[config.mk]
export PLATFORM = asap7
export DESIGN_NAME = bus_arbiter_flat
export DESIGN_NICKNAME = d
export VERILOG_FILES = /design/src/rtl/bus_arbiter_if.sv /design/src/rtl/bus_arbiter.sv /design/src/flat_wrapper.sv
export SDC_FILE = /design/constraint.sdc
export NUM_CORES = 1
export LEC_CHECK = 0
export CAP_MARGIN = 20
export CORE_MARGIN = 0.5
export CORE_UTILIZATION = 40
export CORNER = TC
export DETAILED_ROUTE_END_ITERATION = 8
export DONT_BUFFER_PORTS = 1
export GPL_TIMING_DRIVEN = 0
export PLACE_DENSITY_LB_ADDON = 0.2
export SYNTH_ARGS = -nofsm -noshare
export SYNTH_HDL_FRONTEND = slang
export SYNTH_SLANG_ARGS = --single-unit
[constraint.sdc]
# times in ps, capacitances in fF
create_clock -name clk -period 655 [get_ports clk]
set_clock_uncertainty 5 [all_clocks]
set_input_delay 65.5 -clock clk [delete_from_list [all_inputs] [get_ports clk]]
set_output_delay 65.5 -clock clk [all_outputs]
set_load 0.5 [all_outputs]
[src/rtl/bus_arbiter_if.sv]
// Bus arbiter handshake bundle: active-low request/grant pairs for four masters
// plus the registered owner index and idle flag that steer the bus multiplexer.
interface bus_arbiter_if;
  logic       M0BusReq_;
  logic       M1BusReq_;
  logic       M2BusReq_;
  logic       M3BusReq_;
  logic       M0BusGrnt_;
  logic       M1BusGrnt_;
  logic       M2BusGrnt_;
  logic       M3BusGrnt_;
  logic [1:0] BusOwner;
  logic       BusIdle;

  // Arbiter side.
  modport slave (
    input  M0BusReq_, M1BusReq_, M2BusReq_, M3BusReq_,
    output M0BusGrnt_, M1BusGrnt_, M2BusGrnt_, M3BusGrnt_, BusOwner, BusIdle
  );

  // Requesting masters' side.
  modport master (
    output M0BusReq_, M1BusReq_, M2BusReq_, M3BusReq_,
    input  M0BusGrnt_, M1BusGrnt_, M2BusGrnt_, M3BusGrnt_, BusOwner, BusIdle
  );
endinterface

[src/rtl/bus_arbiter.sv]
// Four-master bus arbiter. Grants are registered, held while the owner keeps
// requesting (no pre-emption) and handed off to the next requester with no
// bubble cycle. Selection is fixed priority M0 > M1 > M2 > M3 by default;
// defining BUS_ARB_RR_EN switches to round-robin starting after LastOwner.
module bus_arbiter #(
  parameter int unsigned IDLE_OWNER = 0
) (
  input logic         clk,
  input logic         reset,
  bus_arbiter_if.slave bus
);

  localparam logic [1:0] IdleOwner = 2'(IDLE_OWNER);

  typedef enum logic [0:0] {StIdle, StOwned} state_e;

  state_e     state_q, state_d;
  logic [3:0] grant_q, grant_d;        // active-high internally
  logic [1:0] bus_owner_q, bus_owner_d;
  logic       bus_idle_q, bus_idle_d;
  logic [1:0] last_owner_q, last_owner_d;

  logic [3:0] req;
  logic [3:0] cand;
  logic [1:0] start;
  logic [1:0] winner;

  // First requester in cand, searching upward from start and wrapping 3 -> 0.
  function automatic logic [1:0] pick(input logic [3:0] c, input logic [1:0] s);
    logic [1:0] win;
    logic [1:0] idx;
    logic       found;
    win   = s;
    found = 1'b0;
    for (int i = 0; i < 4; i++) begin
      idx = s + 2'(i);
      if (!found && c[idx]) begin
        win   = idx;
        found = 1'b1;
      end
    end
    return win;
  endfunction

  assign req = ~{bus.M3BusReq_, bus.M2BusReq_, bus.M1BusReq_, bus.M0BusReq_};

  // Candidate set, search origin and winner for this edge.
  always_comb begin
    cand = req;
    if (state_q == StOwned) begin
      // The old owner never wins the handoff it is releasing.
      cand[bus_owner_q] = 1'b0;
    end
`ifdef BUS_ARB_RR_EN
    start = last_owner_q + 2'd1;
`else
    start = 2'd0;
`endif
    winner = pick(cand, start);
  end

  // Next-state and registered-output logic.
  always_comb begin
    state_d      = state_q;
    grant_d      = grant_q;
    bus_owner_d  = bus_owner_q;
    bus_idle_d   = bus_idle_q;
    last_owner_d = last_owner_q;
    unique case (state_q)
      StIdle: begin
        if (|cand) begin
          state_d      = StOwned;
          grant_d      = 4'b0001 << winner;
          bus_owner_d  = winner;
          bus_idle_d   = 1'b0;
          last_owner_d = winner;
        end
      end
      StOwned: begin
        if (!req[bus_owner_q]) begin
          if (|cand) begin
            grant_d      = 4'b0001 << winner;
            bus_owner_d  = winner;
            last_owner_d = winner;
          end else begin
            state_d     = StIdle;
            grant_d     = 4'b0000;
            bus_owner_d = IdleOwner;
            bus_idle_d  = 1'b1;
          end
        end
      end
      default: begin
        state_d     = StIdle;
        grant_d     = 4'b0000;
        bus_owner_d = IdleOwner;
        bus_idle_d  = 1'b1;
      end
    endcase
  end

  // State registers; reset drops any grant immediately.
  always_ff @(posedge clk or posedge reset) begin
    if (reset) begin
      state_q      <= StIdle;
      grant_q      <= 4'b0000;
      bus_owner_q  <= IdleOwner;
      bus_idle_q   <= 1'b1;
      last_owner_q <= 2'd3;
    end else begin
      state_q      <= state_d;
      grant_q      <= grant_d;
      bus_owner_q  <= bus_owner_d;
      bus_idle_q   <= bus_idle_d;
      last_owner_q <= last_owner_d;
    end
  end

  assign bus.M0BusGrnt_ = ~grant_q[0];
  assign bus.M1BusGrnt_ = ~grant_q[1];
  assign bus.M2BusGrnt_ = ~grant_q[2];
  assign bus.M3BusGrnt_ = ~grant_q[3];
  assign bus.BusOwner   = bus_owner_q;
  assign bus.BusIdle    = bus_idle_q;

endmodule

[src/flat_wrapper.sv]
// flat-port wrapper written by rule: the top's interface ports become plain ports
module bus_arbiter_flat 
#(
  parameter int unsigned IDLE_OWNER = 0
)
  (clk, reset, bus_M0BusReq_, bus_M1BusReq_, bus_M2BusReq_, bus_M3BusReq_, bus_M0BusGrnt_, bus_M1BusGrnt_, bus_M2BusGrnt_, bus_M3BusGrnt_, bus_BusOwner, bus_BusIdle);
  bus_arbiter_if bus_i ();
  input logic clk;
  input logic reset;
  input wire logic [$bits(bus_i.M0BusReq_)-1:0] bus_M0BusReq_;
  input wire logic [$bits(bus_i.M1BusReq_)-1:0] bus_M1BusReq_;
  input wire logic [$bits(bus_i.M2BusReq_)-1:0] bus_M2BusReq_;
  input wire logic [$bits(bus_i.M3BusReq_)-1:0] bus_M3BusReq_;
  output wire logic [$bits(bus_i.M0BusGrnt_)-1:0] bus_M0BusGrnt_;
  output wire logic [$bits(bus_i.M1BusGrnt_)-1:0] bus_M1BusGrnt_;
  output wire logic [$bits(bus_i.M2BusGrnt_)-1:0] bus_M2BusGrnt_;
  output wire logic [$bits(bus_i.M3BusGrnt_)-1:0] bus_M3BusGrnt_;
  output wire logic [$bits(bus_i.BusOwner)-1:0] bus_BusOwner;
  output wire logic [$bits(bus_i.BusIdle)-1:0] bus_BusIdle;
  assign bus_i.M0BusReq_ = bus_M0BusReq_;
  assign bus_i.M1BusReq_ = bus_M1BusReq_;
  assign bus_i.M2BusReq_ = bus_M2BusReq_;
  assign bus_i.M3BusReq_ = bus_M3BusReq_;
  assign bus_M0BusGrnt_ = bus_i.M0BusGrnt_;
  assign bus_M1BusGrnt_ = bus_i.M1BusGrnt_;
  assign bus_M2BusGrnt_ = bus_i.M2BusGrnt_;
  assign bus_M3BusGrnt_ = bus_i.M3BusGrnt_;
  assign bus_BusOwner = bus_i.BusOwner;
  assign bus_BusIdle = bus_i.BusIdle;
  bus_arbiter #(.IDLE_OWNER(IDLE_OWNER)) u_core (.clk(clk), .reset(reset), .bus(bus_i));
endmodule
==> metrics.txt, run 1 <==
outcome complete, no violations; reg2reg start u_core.bus.BusOwner[0]$_DFFE_PP0P_; sequential area share after synthesis 0.363; pin count of the biggest net entering global routing 11; Detailed Route WL 132 µm; Placeable Area 19.4 µm²; All-Layer GR Usage 0.0631; reg2reg setup slack 398 ps; vias in the first global route 563; ratio of cells with drive above 1 in the final layout 0.320; fillers 131; Setup Buffers After CTS 0; highest net fanout along the worst path 10; Worst path max stage delay 66 ps; Die Wd 5.57 µm; CP Buf/Inv Count 2; Synth area leaders DFFASRHQNx1, AO21x1, NAND2x1; Final Max Tran Viols 0; CP Capture Type flip-flop; Row Count 16; Hold Worst Slack 18.8 ps; CTS sink cnt 8; root buffer cell BUFx2; first drt pass iteration count 2; Final Non-Filler Cells 107; Synth Cell Area 8.35 µm²; Synth top area share 0.363; Cell variety after synth 22; M2 layer wirelength in the final routing 52 µm; worst reg-to-reg path cell count 7; Max H-tree Level 1; Cell Area, Placed 9.59 µm²; cell leakage power 5.96 nW; nets 83; Final Hold Fails 0; RSZ-0062 raised after global routing false; Initial Util 0.431; CTS Hold Bufs 0; Final min period 257 ps; final core occ 0.507; Worst Slack Setup Final 398 ps; Setup CP Type flip-flop to flip-flop; Cells after Synth 65; maximum clock frequency 3900 MHz; Longest Clk Path Bufs 2; Yosys top cell by area DFFASRHQNx1; cell area power density 10400 mW/mm²; worst endpoint required time 671 ps; post-DP HPWL 109 µm; Final Cell Area 9.81 µm²; total number of vias 581; Sum Neg Setup Slack 0 ps; M3 wire len 64 µm; Worst EP arrival 272 ps; Congestion Overflow GR 0; initial drt markers 3; die footprint 31.0 µm²; Reg clk slew, reported paths 15 ps; CTS Buf Count 3; post-CTS sizing 0; # setup viols final 0; worst flop-to-flop path endpoint u_core.bus.BusOwner[0]$_DFFE_PP0P_; Mean Syn Cell Area 0.129 µm²; maxcap violations 0; CP Cell Sequence BUFx6f > NAND2x1 > OA211x2 > OA31x2 > BUFx6f > NAND2x1 > OA31x2; Worst path top cell family by delay compound AO/OA/AOI/OAI gates; io pins 13; post-route ant nets 0; M4 wire len 8 µm; placed cell count 104; Clk Latency, worst-skew pair 37 ps; FF+latch count, synth 8; Synth-to-Final Area Change 17.5%; Synth Warn # 1; Worst-Margin Slew 68.9 ps; vias per cell 5.43; Setup crit start kind flip-flop; drt wl/cell 1.23 µm; part of the cycle the worst path needs 0.392; Critical Path Slowest Stage Cell DFFASRHQNx1; Min-Delay Path Class primary input to asynchronous set/reset pin; Slew HR 0.785; Remaining DRCs 0; post-place setup slack 402 ps; GPL Wtd Cong 0.472; IO buf count 0; Peak VDD IR 2.36 mV; global-route wire length before repair 229 µm; Die H 5.57 µm; CTS tree done; Crit. Startpoint u_core.bus.BusOwner[0]$_DFFE_PP0P_; Total Power 0.102 mW; number of diodes 0
## cell usage after synthesis
library cell and count:
AND2x2 6, AND3x1 2, AND4x1 1, AO21x1 7, AO221x1 1, AOI21x1 1
BUFx3 1, BUFx6f 2, DFFASRHQNx1 8, INVx1 7, INVx2 2, NAND2x1 7
NOR2x1 5, NOR3x1 1, OA211x2 3, OA21x2 4, OA31x2 2, OAI21x1 1
OR2x2 1, OR3x1 1, OR4x1 1, TIEHIx1 1
## where the power goes
group          internal (mW)  switching, mW  leakage [nW]
sequential            0.0247        0.00597          1.41
clock                0.00467        0.00448         0.205
combinational         0.0329         0.0295          4.35
total                 0.0622         0.0399          5.96
## state kept, by name (all words and copies together), names as in the netlist
register / count
u_core.grant_q: 4
u_core.bus.BusOwner: 2
u_core.bus.BusIdle: 1
u_core.state_q: 1
## kinds of logic after synthesis
family	share of synthesized area
compound gates	0.262
other cells	0.00524
buf+inv	0.0960
flops	0.363
simple gates	0.274
## layout by cell type (no fill, tap or decap), drive strengths merged
cell       synthesis  layout
OA211              3       3
TIEHI              1       8
OAI21              1       1
DFFASRHQN          8       8
AND3               2       2
AND4               1       1
BUF                3       6
OA31               2       2
NOR3               1       1
INV                9       9
AND2               6       6
NOR2               5       5
OR4                1       1
NAND2              7       7
AO21               7       7
AO221              1       1
AOI21              1       1
OA21               4       4
OR2                1       1
OR3                1       1
## layout make-up
type	count	area, µm²	share of cell area
tie cells	8	0.350	0.0357
plain buffers	3	0.379	0.0386
inverters	9	0.423	0.0431
clock buffers	3	0.219	0.0223
flip-flops and latches	8	3.03	0.309
multi-input cells	44	4.48	0.456
well taps	32	0.933	0.0951
## worst max path at each step
stage / to / cells after the start / slack (ps)
floorplan: u_core.bus.BusOwner[0]$_DFFE_PP0P_ / 7 / 411
global placement: u_core.bus.BusOwner[0]$_DFFE_PP0P_ / 7 / 403
detailed placement: u_core.bus.BusOwner[0]$_DFFE_PP0P_ / 7 / 402
CTS: u_core.bus.BusOwner[0]$_DFFE_PP0P_ / 7 / 400
global route: u_core.bus.BusOwner[0]$_DFFE_PP0P_ / 6 / 393
finish: u_core.bus.BusOwner[0]$_DFFE_PP0P_ / 7 / 398
## layer usage
layer,part of all wire,vias up,global-route usage
M7,0,-,0
M2,0.39,321,0.137
M6,0,0,0
M1,-,228,-
M4,0.061,10,0.0147
M3,0.48,22,0.124
M5,0.053,0,0.0350
Note: power is estimated with default switching activity, not from simulation.
==> run 2, diff against run 1 <==
Clock period 655 ps to 230 ps, I/O delays scaled along.
==> run 2 against run 1 <==
Compared with the run above: the run now ends with setup timing unresolved; sequential cell count unchanged; critical endpoint unchanged; final area is 7.1% higher; cell count up 7.5%; global-route usage is 0.44 points higher; highest routed layer unchanged; count of clock-buffer cells in the layout did not move.
==> metrics.txt, run 2 (same netlist as run 1, synthesis figures left out) <==
Worst Slack Setup Final -22.8 ps (-421 ps); reg2reg setup slack -23 ps (-421 ps); Sum Neg Setup Slack -108 ps (-108 ps); final core occ 0.543 (+0.0361); Initial Util 0.431 (unchanged); Slew HR 0.877 (+0.0921); io pins 13 (unchanged); Row Count 16 (unchanged); Setup crit start kind flip-flop; post-DP HPWL 109 µm (unchanged); worst flop-to-flop path endpoint u_core.bus.BusOwner[0]$_DFFE_PP0P_; post-route ant nets 0 (unchanged); Worst-Margin Slew 39.5 ps (-29.5 ps); outcome finished with violations; post-place setup slack -23.5 ps (-426 ps); maximum clock frequency 3960 MHz (+1.5%); cell leakage power 6.73 nW (+13%); initial drt markers 11 (+8); Worst Hold Launch bus_M0BusReq_; vias per cell 5.37 (-1.2%); Final Hold Fails 0 (unchanged); part of the cycle the worst path needs 1.10 (+0.708); Congestion Overflow GR 0 (unchanged); Worst EP arrival 269 ps (-3 ps); Peak VDD IR 8.86 mV (+280%); Reg clk slew, reported paths 15 ps (about the same); Detailed Route WL 147 µm (+11%); Synth-to-Final Area Change 25.8%; IO buf count 0 (unchanged); maxcap violations 0 (unchanged); Hold Path Sink u_core.grant_q[0]$_DFFE_PP0P_; ratio of cells with drive above 1 in the final layout 0.410 (+0.0896); die footprint 31.0 µm² (unchanged); CTS sink cnt 8 (unchanged); Setup CP Type flip-flop to flip-flop; Die H 5.57 µm (unchanged); Placeable Area 19.4 µm² (unchanged); Max H-tree Level 1 (unchanged); failing checks setup timing; worst reg-to-reg path cell count 7 (unchanged); nets 91 (+9.6%); Longest Clk Path Bufs 2 (unchanged); first drt pass iteration count 2 (unchanged); max reg flops 4 (unchanged); commonest cells after routing, fill and taps aside BUFx2, DFFASRHQNx1, TIEHIx1, AO21x1; total number of vias 617 (+6.2%); Cell Area, Placed 9.59 µm² (unchanged); Die Wd 5.57 µm (unchanged); # setup viols final 7 (+7); drt wl/cell 1.28 µm (+3.6%); CP Capture Type flip-flop; Hold Worst Slack 8.47 ps (-10.4 ps); number of diodes 0 (unchanged); worst endpoint required time 246 ps (-424 ps); RSZ-0062 raised after global routing true; root buffer cell BUFx2; Clk Latency, worst-skew pair 37 ps (about the same); Remaining DRCs 0 (unchanged); Largest Register u_core.grant_q; Hold Path Depth 3; pin count of the biggest net entering global routing 11 (unchanged); reg2reg start u_core.bus.BusOwner[0]$_DFFE_PP0P_; vias in the first global route 612 (+8.7%); highest net fanout along the worst path 10 (unchanged); cell area power density 29100 mW/mm² (+180%); Min-Delay Path Class primary input to flip-flop; Final min period 253 ps (-3.67 ps); Final Max Tran Viols 0 (unchanged); Final Cell Area 10.5 µm² (+7.1%); CTS Buf Count 3 (unchanged); CTS tree done; global-route wire length before repair 247 µm (+7.9%); All-Layer GR Usage 0.0675 (+0.00438); GPL Wtd Cong 0.472 (unchanged)
run 2: changes by cell type in the layout (fill, tap and decap cells not counted):
cell / before / now
BUFx2: 3 / 8
BUFx3: 1 / 4
INVx1: 7 / 6
INVx2: 2 / 3
NAND2x1: 7 / 6
NAND2x2: 0 / 1
run 2: worst max-delay path, stage by stage, from the launching register on:
cell	delay (ps)
DFFASRHQNx1	65
BUFx6f	27
NAND2x2	8
OA211x2	40
OA31x2	27
BUFx6f	23
NAND2x1	12
OA31x2	28
run 2: worst max path at each step:
| stage | slack, ps | startpoint | to | cells past startpoint |
|---|---|---|---|---|
| after floorplan | -14 | u_core.bus.BusOwner[0]$_DFFE_PP0P_ | u_core.bus.BusOwner[0]$_DFFE_PP0P_ | 7 |
| after global placement | -22 | u_core.bus.BusOwner[0]$_DFFE_PP0P_ | u_core.bus.BusOwner[0]$_DFFE_PP0P_ | 7 |
| after detailed placement | -24 | u_core.bus.BusOwner[0]$_DFFE_PP0P_ | u_core.bus.BusOwner[0]$_DFFE_PP0P_ | 7 |
| after CTS | -21 | u_core.bus.BusOwner[0]$_DFFE_PP0P_ | u_core.bus.BusOwner[0]$_DFFE_PP0P_ | 7 |
| after global routing | -29 | u_core.bus.BusOwner[0]$_DFFE_PP0P_ | u_core.bus.BusOwner[0]$_DFFE_PP0P_ | 7 |
| final | -23 | u_core.bus.BusOwner[0]$_DFFE_PP0P_ | u_core.bus.BusOwner[0]$_DFFE_PP0P_ | 7 |
run 2: layer usage:
metal  track usage  vias up  part of all wire  routed length [µm]
M1               -      244                 -                   -
M7               0        -                 0                   0
M3           0.136       26              0.51                  75
M6               0        0                 0                   0
M2           0.145      338              0.39                  57
M5          0.0396        0             0.041                   6
M4          0.0103        9             0.048                   7
run 2: layout make-up:
type | instances | area (µm²)
Tap cell | 32 | 0.933
Timing Repair Buffer | 8 | 0.627
Sequential cell | 8 | 3.03
Multi-Input combinational cell | 44 | 4.53
Buffer | 3 | 0.379
Clock buffer | 3 | 0.219
Inverter | 9 | 0.437
Fill cell | 123 | 8.85
Tie cell | 8 | 0.350
run 2: per-stage QoR:
stage / power (mW) / cells
finish: 0.306 / 115
global route: 0.319 / 115
CTS: 0.305 / 114
detailed placement: 0.266 / 104
global placement: 0.264 / 104
floorplan: 0.251 / 72
run 2: report_power, final:
group	leakage (nW)	internal [mW]	total, mW	switching [mW]
clock	0.205	0.0133	0.0269	0.0136
combinational	5.12	0.104	0.195	0.0904
sequential	1.41	0.0702	0.0847	0.0145
run 2: what timing repair did:
| action | 4_1_cts | 5_1_grt |
|---|---|---|
| hold endpoints to repair | 8 | 1 |
| setup endpoints to repair | 7 | 7 |
| setup buffers | 3 | 0 |
| hold buffers | 4 | 1 |
| gates resized for setup | 1 | 1 |
==> run 3, diff against run 2 <==
Settings changed: SKIP_CTS_REPAIR_TIMING from default to 1, SKIP_LAST_GASP from default to 1.
==> run 3 against run 2 <==
Compared with the run above: the flow still finishes with violations (setup timing); core utilization is 0.30 points lower; global-route usage is 0.41 points lower; register-to-register slack hardly changed; non-clock buffer count stayed put; critical path depth stayed put; sequential share of layout area is 0.16 points higher; first-iteration DRC count is 36% lower; largest power group unchanged.
==> metrics.txt, run 3 (same netlist as run 1, synthesis figures left out) <==
first drt pass iteration count 2 (unchanged); Final Cell Area 10.5 µm² (-0.55%); worst reg-to-reg path cell count 7 (unchanged); post-DP HPWL 109 µm (unchanged); total number of vias 614 (-0.49%); Peak VDD IR 8.16 mV (-7.9%); worst endpoint required time 246 ps (about the same); Min-Delay Path Class primary input to flip-flop; worst flop-to-flop path endpoint u_core.bus.BusOwner[0]$_DFFE_PP0P_; Reg clk slew, reported paths 15 ps (about the same); crit path to u_core.bus.BusOwner[0]$_DFFE_PP0P_; Crit. Startpoint u_core.bus.BusOwner[0]$_DFFE_PP0P_; initial drt markers 7 (-4); Worst Slack Setup Final -22.1 ps (+0.750 ps); root buffer cell BUFx2; placed cell count 104 (unchanged); io pins 13 (unchanged); Worst EP arrival 268 ps (about the same); Synth-to-Final Area Change 25.1%; Cell Area, Placed 9.59 µm² (unchanged); post-route ant nets 0 (unchanged); part of the cycle the worst path needs 1.10 (-0.00326); Worst-Margin Slew 50.6 ps (+11.2 ps); Congestion Overflow GR 0 (unchanged); failing checks setup timing; fillers 125 (+1.6%); die footprint 31.0 µm² (unchanged); CP Buf/Inv Count 2 (unchanged); Initial Util 0.431 (unchanged); # setup viols final 7 (unchanged); number of diodes 0 (unchanged); Final Max Tran Viols 0 (unchanged); Detailed Route WL 139 µm (-5.4%); drt wl/cell 1.21 µm (-5.4%); cell area power density 29000 mW/mm² (-0.36%); RSZ-0062 raised after global routing true; Die Wd 5.57 µm (unchanged); maxcap violations 0 (unchanged); Die H 5.57 µm (unchanged); commonest cells after routing, fill and taps aside BUFx2, DFFASRHQNx1, TIEHIx1, NAND2x1, AO21x1; CTS Buf Count 3 (unchanged); maximum clock frequency 3970 MHz (+0.30%); reg2reg setup slack -22 ps (about the same); CP Capture Type flip-flop; Slew HR 0.842 (-0.0349); Worst path top cell family by delay compound AO/OA/AOI/OAI gates; Critical Path Slowest Stage Cell DFFASRHQNx1; Max H-tree Level 1 (unchanged); nets 91 (unchanged); CTS sink cnt 8 (unchanged); Placeable Area 19.4 µm² (unchanged); Worst path max stage delay 64 ps (about the same); global-route wire length before repair 228 µm (-7.7%); max reg flops 4 (unchanged); outcome finished with violations; final core occ 0.540 (-0.00301); cell leakage power 6.68 nW (-0.82%); Setup CP Type flip-flop to flip-flop; IO buf count 0 (unchanged); Final min period 252 ps (-0.750 ps); pin count of the biggest net entering global routing 11 (unchanged); CTS tree done; vias in the first global route 557 (-9.0%); Row Count 16 (unchanged); Clk Latency, worst-skew pair 37 ps (about the same); Remaining DRCs 0 (unchanged); GPL Wtd Cong 0.472 (unchanged); reg2reg start u_core.bus.BusOwner[0]$_DFFE_PP0P_; CP Cell Sequence BUFx6f > NAND2x1 > OA211x2 > OA31x2 > BUFx6f > NAND2x1 > OA31x2; Largest Register u_core.grant_q; Setup crit start kind flip-flop; highest net fanout along the worst path 10 (unchanged); All-Layer GR Usage 0.0633 (-0.00414); Final Non-Filler Cells 115 (unchanged); Hold Path Depth 3 (unchanged); ratio of cells with drive above 1 in the final layout 0.398 (-0.0120); Longest Clk Path Bufs 2 (unchanged); Final Hold Fails 0 (unchanged); vias per cell 5.34 (-0.49%); Worst path depth 7 (unchanged)
run 3: changes by cell type in the layout (fill, tap and decap cells not counted):
cell     previous run  this run
NAND2x1             6         7
NAND2x2             1         0
run 3: per-stage QoR:
step           setup slack, ps  setup TNS (ps)  hold WS, ps  power [mW]
2_1_floorplan            -13.8           -46.2         14.2       0.251
3_3_place_gp             -22.3            -109         18.2       0.264
3_5_place_dp             -23.5            -115         19.3       0.266
4_1_cts                  -25.6            -133        -23.1       0.292
5_1_grt                  -28.8            -159         8.05       0.317
6_report                 -22.1            -111         8.76       0.304
run 3: per-layer routing:
metal	vias up	wire length [µm]	part of all wire	GRT usage
M7	-	0	0	0
M6	0	0	0	0
M5	0	8	0.058	0.0396
M4	8	11	0.079	0.0118
M3	34	66	0.47	0.125
M2	328	53	0.38	0.135
M1	244	-	-	-
run 3: where the power goes:
group	internal, mW	switching (mW)
clock	0.0133	0.0135
combinational	0.104	0.0875
sequential	0.0702	0.0154
total	0.187	0.116
run 3: how the worst min path moves through the flow:
stage	startpoint	endpoint
floorplan	reset	u_core.bus.BusOwner[0]$_DFFE_PP0P_
global placement	reset	u_core.state_q$_DFF_PP0_
detailed placement	reset	u_core.grant_q[0]$_DFFE_PP0P_
CTS	reset	u_core.bus.BusOwner[1]$_DFFE_PP0P_
global route	bus_M0BusReq_	u_core.grant_q[0]$_DFFE_PP0P_
finish	bus_M0BusReq_	u_core.grant_q[0]$_DFFE_PP0P_
run 3: layout make-up:
cell class	count	area (µm²)	share of cell area
sequential	8	3.03	0.290
clock buffer	3	0.219	0.0209
timing repair buffer	8	0.627	0.0600
inverter	9	0.437	0.0418
multi-input combinational	44	4.48	0.428
tie	8	0.350	0.0335
tap	32	0.933	0.0893
buffer	3	0.379	0.0363
run 3: worst register-to-register path, stage by stage (launching register included):
cell         delay (ps)
DFFASRHQNx1          64
BUFx6f               27
NAND2x1              10
OA211x2              40
OA31x2               28
BUFx6f               23
NAND2x1              13
OA31x2               27
